File: config.mk
export PLATFORM = asap7
export DESIGN_NAME = ahb_slave_mux
export DESIGN_NICKNAME = d
export VERILOG_FILES = /design/src/rtl/ahb_slave_mux.sv
export SDC_FILE = /design/constraint.sdc
export NUM_CORES = 1
export LEC_CHECK = 0
export BUFFER_PORTS_ARGS = -buffer_cell BUFx2_ASAP7_75t_R
export CAP_MARGIN = 0
export CORE_UTILIZATION = 42
export CORNER = TC
export DETAILED_ROUTE_END_ITERATION = 10
export PLACE_DENSITY_LB_ADDON = 0.15
export SYNTH_ARGS = -nofsm -noshare
export SYNTH_HDL_FRONTEND = slang
export SYNTH_SLANG_ARGS = --single-unit
File: constraint.sdc
# times in ps, capacitances in fF
create_clock -name ahb_clk_in -period 440 [get_ports ahb_clk_in]
set_input_delay 66 -clock ahb_clk_in [delete_from_list [all_inputs] [get_ports ahb_clk_in]]
set_output_delay 66 -clock ahb_clk_in [all_outputs]
set_load 2 [all_outputs]
File: src/rtl/ahb_slave_mux.sv
`default_nettype none
// ============================================================================
// Module   : ahb_slave_mux
// Purpose  : AHB response mux with registered data-phase select and a
//            built-in default slave that counts its ERROR responses.
// Revision : 1.0 - initial release
// ============================================================================
module ahb_slave_mux #(
  parameter int SLAVE_DEVICES  = 4,
  parameter int AHB_DATA_WIDTH = 32,
  parameter int ERR_CNT_WIDTH  = 8
) (
  input  logic                                    ahb_clk_in,
  input  logic                                    ahb_rst_in,
  input  logic [1:0]                              ahb_trans_in,
  input  logic [SLAVE_DEVICES-1:0]                slave_sel_in,
  input  logic [SLAVE_DEVICES*AHB_DATA_WIDTH-1:0] slave_rdata_in,
  input  logic [SLAVE_DEVICES-1:0]                slave_ready_in,
  input  logic [SLAVE_DEVICES-1:0]                slave_resp_in,
  output logic [AHB_DATA_WIDTH-1:0]               ahb_rdata_out,
  output logic                                    ahb_ready_out,
  output logic                                    ahb_resp_out,
  output logic [SLAVE_DEVICES-1:0]                data_sel_out,
  output logic [ERR_CNT_WIDTH-1:0]                err_cnt_out
);

  localparam logic [1:0]               c_HTRANS_NONSEQ = 2'd2;
  localparam logic [1:0]               c_HTRANS_SEQ    = 2'd3;
  localparam logic [ERR_CNT_WIDTH-1:0] c_ERR_CNT_MAX   = {ERR_CNT_WIDTH{1'b1}};

  typedef enum logic [1:0] {
    DS_IDLE = 2'd0,
    DS_ERR1 = 2'd1,
    DS_ERR2 = 2'd2
  } ds_state_t;

  ds_state_t                r_state;
  ds_state_t                w_state_nxt;
  logic [SLAVE_DEVICES-1:0] r_data_sel;
  logic [SLAVE_DEVICES-1:0] w_data_sel_nxt;
  logic [ERR_CNT_WIDTH-1:0] r_err_cnt;
  logic [ERR_CNT_WIDTH-1:0] w_err_cnt_nxt;
  logic                     w_active;
  logic                     w_valid_sel;
  logic                     w_err_entry;

  assign w_active    = (ahb_trans_in == c_HTRANS_NONSEQ) || (ahb_trans_in == c_HTRANS_SEQ);
  assign w_valid_sel = $onehot(slave_sel_in);
  // The mux only samples the address phase when its own HREADY is high
  assign w_err_entry = ahb_ready_out && w_active && !w_valid_sel;

  always_ff @(posedge ahb_clk_in or posedge ahb_rst_in) begin
    if (ahb_rst_in) begin
      r_state    <= DS_IDLE;
      r_data_sel <= '0;
      r_err_cnt  <= '0;
    end else begin
      r_state    <= w_state_nxt;
      r_data_sel <= w_data_sel_nxt;
      r_err_cnt  <= w_err_cnt_nxt;
    end
  end

  always_comb begin
    w_state_nxt    = r_state;
    w_data_sel_nxt = r_data_sel;
    w_err_cnt_nxt  = r_err_cnt;
    if (r_state == DS_ERR1) begin
      w_state_nxt = DS_ERR2;
    end else if (ahb_ready_out) begin
      if (w_active && w_valid_sel) begin
        w_state_nxt    = DS_IDLE;
        w_data_sel_nxt = slave_sel_in;
      end else if (w_active) begin
        w_state_nxt    = DS_ERR1;
        w_data_sel_nxt = '0;
      end else begin
        w_state_nxt    = DS_IDLE;
        w_data_sel_nxt = '0;
      end
    end
    if (w_err_entry && (r_err_cnt != c_ERR_CNT_MAX)) begin
      w_err_cnt_nxt = r_err_cnt + ERR_CNT_WIDTH'(1);
    end
  end

  // Select is one-hot or zero, so an AND-OR mux is sufficient
  always_comb begin
    ahb_rdata_out = '0;
    ahb_ready_out = 1'b1;
    ahb_resp_out  = 1'b0;
    case (r_state)
      DS_ERR1: begin
        ahb_ready_out = 1'b0;
        ahb_resp_out  = 1'b1;
      end
      DS_ERR2: begin
        ahb_ready_out = 1'b1;
        ahb_resp_out  = 1'b1;
      end
      default: begin
        if (r_data_sel != '0) begin
          ahb_ready_out = 1'b0;
          for (int k = 0; k < SLAVE_DEVICES; k++) begin
            if (r_data_sel[k]) begin
              ahb_rdata_out = ahb_rdata_out | slave_rdata_in[k*AHB_DATA_WIDTH +: AHB_DATA_WIDTH];
              ahb_ready_out = ahb_ready_out | slave_ready_in[k];
              ahb_resp_out  = ahb_resp_out | slave_resp_in[k];
            end
          end
        end
      end
    endcase
  end

  assign data_sel_out = r_data_sel;
  assign err_cnt_out  = r_err_cnt;

endmodule
`default_nettype wire

* Yosys cells after proc, flatten, opt, wreduce, memory -nomap -nowiden
Index checks and enable logic that the tools add are counted.
Word-level totals: output and inout bits 46, register bits 14
Cells by class: add/subtract/negate cells 4, eq/ne operators 6, reductions and logical operators 10, bitwise operators 10, multiplexer cells 41
Operators with widths (number):
- 2-to-1 mux 32 bit | 12
- OR 32 bit | 3
- 2-to-1 mux 1 bit | 25
- adder 8 x 1 -> 8 bit, second input constant | 1
- inequality test 8 bit, second input constant | 1
- equality test 2 bit, second input constant | 3
- OR 1 bit | 6
- adder 1 x 1 -> 2 bit | 2
- logical AND 1 bit | 4
- 2-to-1 mux 2 bit | 2
- 2-to-1 mux 4 bit | 1
- nonzero test 4 bit | 1
- adder 2 x 2 -> 3 bit | 1
- equality test 3 x 1 -> 1 bit, second input constant | 1
- equality test 2 x 1 -> 1 bit, second input constant | 1
- case mux 1 bit (2 select lines) | 1
- AND reduction 2 bit | 1
- nonzero test 2 bit | 1
- OR reduction 2 bit | 1
- zero test 1 bit | 1
- logical OR 1 bit | 1
- NOT 1 bit | 1

* Depth between registers and ports, before layout
Gate-level depths: netlist of the first run.
depth in word-level cells 18, gate-level depth with buffers 7

* Least setup slack after synthesis of the first run
OpenSTA, ideal clock, no wires.
path type register to register, start point reg r_state[1], end point reg r_err_cnt[3], in the netlist err_cnt_out[3], path buffers 1, cell stages (with the launch flop) 8, period minus slack after synthesis 291.4 ps, data arrival time 264.6 ps, setup slack 148.6 ps, cell sequence DFFASRHQNx1 -> INVx1 -> AO222x2 -> OA21x2 -> BUFx12f -> NAND3x2 -> OR5x1 -> XNOR2x1
Between the ends: cells in the longest elaborated chain, start to end 5, elaborated cells between the ends (all ways) 6, those cells by class 2 x eq/ne; 1 x mux; 3 x reduce/logical
Ends and longest elaborated chain:
- start, declared | line 37 | ds_state_t r_state;
- start signal, assigned | line 58 | r_state <= w_state_nxt;
- equality test 2 bit or equality test 2 x 1 -> 1 bit (tied branches) | line 92 | case (r_state)
- case mux 1 bit (2 select lines) (*) | line 92
- named net ahb_ready_out | line 21 | output logic ahb_ready_out,
- logical AND 1 bit (*) (2 in series) | line 50 | assign w_err_entry = ahb_ready_out && w_active && !w_valid_sel;
- logical AND 1 bit (*) | line 82 | if (w_err_entry && (r_err_cnt != c_ERR_CNT_MAX)) begin
- end signal, assigned | line 60 | r_err_cnt <= w_err_cnt_nxt;
- end, declared | line 41 | logic [ERR_CNT_WIDTH-1:0] r_err_cnt;
Mark *: on every way through the listed nets, which the timed path passes. The rest lies on a longest branch. A chain may end at the register's enable or synchronous reset.

* Final worst setup path of the first run
start point reg r_state[1], end point out ahb_rdata_out[11]
Between the ends: cells in the longest elaborated chain, start to end 3, elaborated cells between the ends (all ways) 4, those cells by class 2 x eq/ne; 1 x mux; 1 x reduce/logical
Ends and longest elaborated chain:
- equality test 2 x 1 -> 1 bit or equality test 2 bit (tied branches) | line 92
- OR reduction 2 bit (no source line) (*)
- 2-to-1 mux 32 bit (*) | line 92
- end, declared | line 20 | output logic [AHB_DATA_WIDTH-1:0] ahb_rdata_out,
Mark *: on every way between the ends. The rest lies on a longest branch, timed or not.

==> flow_summary.json, run 1 <==
{
  "outcome": "finished, final reports clean",
  "die_h_um": 9.73,
  "rows": 28,
  "initial_utilization_pct": 43.3,
  "slew_viol_final": 0,
  "cts_hold_buf": 0,
  "drt-wirelength-per-cell_um": 2.03,
  "drtIter0Drc": 56,
  "p_per_area_nw_per_um2": 8430,
  "area_growth_pct": 61.3,
  "hold_viol": 0,
  "drt-vias-per-instance": 6.76,
  "cts_htree_levels": 1,
  "fin_crit_sh_pct": 77.7,
  "synthTopCellsByArea": "AO22x1, DFFASRHQNx1, OA21x2",
  "grt_pass1_wl_um": 1390,
  "worstSkewPairLatency_ps": 42,
  "startpoint_type": "flop",
  "drc": 0,
  "setup_viol": 0,
  "io_buffers": 188,
  "chipWidth_um": 9.73,
  "p_clk_share_pct": 7.7,
  "clk_transition_reported_paths_ps": 25,
  "final_area_sq_um": 40.5,
  "final_nets": 535,
  "arrival_ps": 276,
  "worstHoldPathType": "primary input to async pin",
  "async_reset_ff_share_pct": 100,
  "p_comb_share_pct": 73.8,
  "yosys.area.top_type_share_pct": 33.5,
  "postRouteAntennaNets": 0,
  "fin_tns_setup_ps": 0,
  "ys_seq_area_share_pct": 21.2,
  "synth_seq_cells": 14,
  "intPower_uw": 189,
  "p_sw_share_pct": 44.5,
  "dpl.hpwl_um": 749,
  "switchingPower_uw": 152,
  "avgSynthCellArea_sq_um": 0.128,
  "ff_latch_area_sq_um": 5.31,
  "final.setup.worst_slack_ps": 98.3,
  "irDropWorstVdd_v": 0.00204,
  "fillers": 348,
  "clockBufferDepth": 2,
  "synth_ff_type": "DFFASRHQNx1",
  "ys_types": 26,
  "yosys_warnings": 1,
  "endpoint_kind": "output port",
  "num_io_pins": 190,
  "final-instance-count-excl-fill": 446,
  "clock_sinks": 14,
  "tightest_slew_ps": 117,
  "utilization_pct": 69.8,
  "cts_buffers": 3,
  "overflow": 0,
  "clockRootBuffer": "BUFx2",
  "rsz0062_at_grt": "no",
  "post_cts_resized": 0,
  "core_sq_um": 58.0,
  "routabilityCongestion": 0.579,
  "multiInputGateArea_sq_um": 17.5,
  "drv_cap": 0,
  "grt_max_degree": 35,
  "dp_slack_ps": 135,
  "layout_min_cycle_time_ps": 342,
  "yosys.area.top_type": "AO22x1",
  "cts_setup_buffers": 0,
  "place_inst": 442,
  "grt_usage_pct": 11.2,
  "sequentialPowerShare_pct": 18.5,
  "drive_gt1_share_pct": 64.4,
  "fin_worst_skew_ps": 3.28,
  "synth_common_cells": "AO22x1, OA21x2, BUFx2",
  "die-area_sq_um": 94.6,
  "drt-total-wl_um": 907,
  "critPathKind": "flop to output port",
  "critPathRequiredTime_ps": 374,
  "n_antenna_cell": 0,
  "total_leakage_power_uw": 0.0353,
  "synth.most_common_cell": "AO22x1",
  "grt_pass1_vias": 2776,
  "cp_max_fo": 26,
  "cts_tree": "built",
  "syn_area_sq_um": 25.1,
  "relSlewSlack_pct": 63.4,
  "timing.fmax_mhz": 2930,
  "placed_cell_area_sq_um": 40.1,
  "first_pass_iters": 3,
  "vias": 3013,
  "synthCells": 196
}
## final timing paths
kind / startpoint / end / slack (ps) / depth (start not counted)
max in group asynchronous: ahb_rst_in / r_state[1] / 368 / 2
min in group ahb_clk_in: slave_sel_in[3] / data_sel_out[3] / 61 / 3
hold reg to reg: err_cnt_out[7] / err_cnt_out[7] / 61 / 1
setup reg to reg: r_state[1] / err_cnt_out[3] / 135 / 6
setup / recovery: r_state[1] / ahb_rdata_out[11] / 98 / 4
hold / removal: ahb_rst_in / data_sel_out[0] / 48 / 2
## layer usage
layer  routed length [um]  track usage (%)  up-vias  part of all wire [%]
M1                      -                -     1127                     -
M2                    288             23.8     1466                    32
M3                    360             19.7      309                    40
M4                    152             4.60      111                    17
M5                    106             7.48        0                    12
M6                      0                0        0                     0
M7                      0                0        -                     0
## critical path: stages, from the launching register on
cell and delay [ps]:
DFFASRHQNx1 78, XNOR2x2 49, BUFx3 46, OA21x2 31, BUFx2 22
## sequential cells by signal, summed over array words and instances (netlist names)
signal        count
data_sel_out      4
r_state           2
err_cnt_out       8
## cell usage in the layout, fill, tap and decap left out
cell / count
NAND3x2: 1
AND3x1: 4
AO222x2: 1
OAI21x1: 4
AND2x2: 1
AND4x1: 1
OR3x2: 1
BUFx2: 191
TIEHIx1: 14
BUFx8: 1
OR5x1: 1
OR2x4: 1
AO22x1: 64
AND3x2: 1
INVx2: 4
NOR2x1: 7
OR2x2: 6
AO221x1: 2
OR4x1: 7
BUFx3: 5
XNOR2x1: 4
OR3x1: 3
XNOR2x2: 3
INVx1: 14
OA21x2: 34
DFFASRHQNx1: 14
AO221x2: 1
## logic make-up (layout without fill, tap and decap cells)
group / Yosys count / after routing / synth area share (%)
flops: 14 / 14 / 21.2
simple gates: 34 / 34 / 13.5
compound gates: 106 / 106 / 51.7
xor+xnor: 7 / 7 / 4.71
other cells: 1 / 14 / 0.174
buf+inv: 34 / 215 / 8.78
## final cells by class
type	count	share of cell area [%]
tie cells	14	1.51
multi-input cells	147	43.3
clock buffers	4	0.973
flip-flops and latches	14	13.1
well taps	56	4.04
repair buffers	193	35.0
inverters	18	2.09
## metrics by stage
step,total power [uW],hold WS (ps)
finish,341,47.5
global route,354,46.8
CTS,343,46.4
detailed placement,317,61.7
global placement,314,60.7
floorplan,251,59.0
## power groups by stage
stage          registers (uW)  clock network (uW)  logic [uW]
6_report                 63.2                26.1         252
5_1_grt                  64.2                27.5         263
4_1_cts                  63.1                26.6         253
3_5_place_dp             64.2                   0         252
3_3_place_gp             63.7                   0         251
2_1_floorplan            61.9                   0         189
Note: power is estimated with default switching activity, not from simulation.
==> run 2: changes to the inputs <==
- CORE_UTILIZATION: 42 -> 35
- clock period: 440 -> 280 ps (I/O delays scaled with it)
==> flow_summary.json, run 2 (synthesis gave the netlist of run 1 again) <==
{
  "layout_common_cells": "BUFx2, AO22x1, BUFx6f",
  "clk_transition_reported_paths_ps": 28,
  "placed_cell_area_sq_um": 41.0,
  "tightest_slew_ps": 118,
  "final.setup.worst_slack_ps": -15.5,
  "p_per_area_nw_per_um2": 16500,
  "grt_usage_pct": 10.9,
  "initial_utilization_pct": 35.6,
  "r2r_start": "data_sel_out[2]",
  "die_h_um": 10.5,
  "place_inst": 456,
  "timing.fmax_mhz": 3380,
  "reg2reg_to": "err_cnt_out[6]",
  "core_sq_um": 70.5,
  "final_area_sq_um": 46.3,
  "layout_min_cycle_time_ps": 295,
  "outcome": "finished, violations left",
  "cts_buffers": 3,
  "n_antenna_cell": 0,
  "grt_pass1_vias": 3011,
  "failed_checks": "setup timing",
  "crit_path_start": "r_state[1]",
  "num_io_pins": 190,
  "total_leakage_power_uw": 0.0483,
  "cts_htree_levels": 1,
  "vias": 3118,
  "grt_max_degree": 35,
  "first_pass_iters": 4,
  "cts_tree": "built",
  "drive_gt1_share_pct": 66.5,
  "cts_hold_buf": 0,
  "total_power_uw": 762,
  "postRouteAntennaNets": 0,
  "fillers": 411,
  "io_buffers": 188,
  "drt-wirelength-per-cell_um": 2.16,
  "critPathRequiredTime_ps": 238,
  "drt-vias-per-instance": 6.54,
  "die-area_sq_um": 109,
  "fin_worst_skew_ps": 2.51,
  "largest_register_ffs": 8,
  "clock_sinks": 14,
  "irDropWorstVdd_v": 0.00502,
  "slew_viol_final": 0,
  "worstSkewPairLatency_ps": 43,
  "layout_commonest_cell": "BUFx2",
  "final_nets": 560,
  "routabilityCongestion": 0.546,
  "endpoint_kind": "output port",
  "startpoint_type": "flop",
  "final-instance-count-excl-fill": 477,
  "dpl.hpwl_um": 785,
  "reg2reg_depth": 8,
  "drc": 0,
  "cp_max_fo": 2,
  "drt-total-wl_um": 1030,
  "chipWidth_um": 10.5,
  "worstHoldPathType": "primary input to async pin",
  "relSlewSlack_pct": 63.2,
  "drtIter0Drc": 72,
  "cp-endpoint": "ahb_resp_out",
  "area_growth_pct": 84.6,
  "fin_crit_sh_pct": 106,
  "r2r_slack_ps": -3,
  "drv_cap": 0,
  "grt_pass1_wl_um": 1530,
  "rows": 31,
  "critPathKind": "flop to output port",
  "clockRootBuffer": "BUFx2",
  "hold_viol": 0,
  "overflow": 0,
  "rsz0062_at_grt": "yes",
  "clockBufferDepth": 2,
  "arrival_ps": 253,
  "setup_viol": 35
}
run 2: cell count changes in the layout (fill, tap and decap cells not counted):
cell / delta
BUFx12f: +4
BUFx2: -34
BUFx3: +16
BUFx6f: +39
run 2: what timing repair did:
action / CTS / global route
cloned: 3 / 0
setup buffers: 8 / 6
endpoints found under the hold margin: 0 / 0
gates resized for setup: 79 / 14
pin swaps: 3 / 5
endpoints found under the setup margin: 34 / 41
run 2: critical path: stages, from the launching register on:
cell	delay, ps
DFFASRHQNx1	65
BUFx3	25
XNOR2x2	31
INVx1	8
AO221x1	29
AO221x1	31
BUFx3	21
run 2: how the worst min path moves through the flow:
| stage | startpoint | to | slack [ps] | cells after the start |
|---|---|---|---|---|
| finish | ahb_rst_in | err_cnt_out[1] | 21 | 2 |
| CTS | ahb_rst_in | err_cnt_out[1] | 22 | 2 |
| global placement | err_cnt_out[7] | err_cnt_out[7] | 61 | 1 |
| floorplan | ahb_rst_in | data_sel_out[0] | 50 | 1 |
| detailed placement | err_cnt_out[7] | err_cnt_out[7] | 62 | 1 |
| global route | ahb_rst_in | err_cnt_out[4] | 21 | 2 |
run 2: per-layer routing:
metal / GRT usage [%] / wire, um / vias to the layer above
M1: - / - / 1179
M2: 23.3 / 322 / 1526
M3: 20.2 / 435 / 306
M4: 3.78 / 162 / 107
M5: 6.16 / 110 / 0
M6: 0 / 0 / 0
M7: 0 / 0 / -
run 2: metrics by stage:
stage               hold slack [ps]  setup TNS [ps]  setup slack [ps]  utilization (%)
floorplan                      49.6           -8.71             -6.85                -
global placement               61.5               0              8.93             58.1
detailed placement             61.7               0              7.24             58.1
CTS                            22.2            -385             -15.9             63.9
global route                   21.5            -738             -25.7             65.7
finish                         21.0            -375             -15.5             65.7
run 2: where the power goes:
group	leakage (uW)	total [uW]	switching (uW)	internal, uW
sequential	0.00229	89.4	13.0	76.4
combinational	0.0456	629	255	375
clock	0.000443	42.9	20.0	22.9
run 2: layout make-up:
cell class / count / area [sq um] / share of cell area (%)
Clock buffer: 4 / 0.394 / 0.850
Inverter: 18 / 0.846 / 1.83
Multi-Input combinational cell: 147 / 17.5 / 37.9
Sequential cell: 14 / 5.31 / 11.5
Tap cell: 62 / 1.81 / 3.91
Tie cell: 14 / 0.612 / 1.32
Timing Repair Buffer: 218 / 19.8 / 42.8
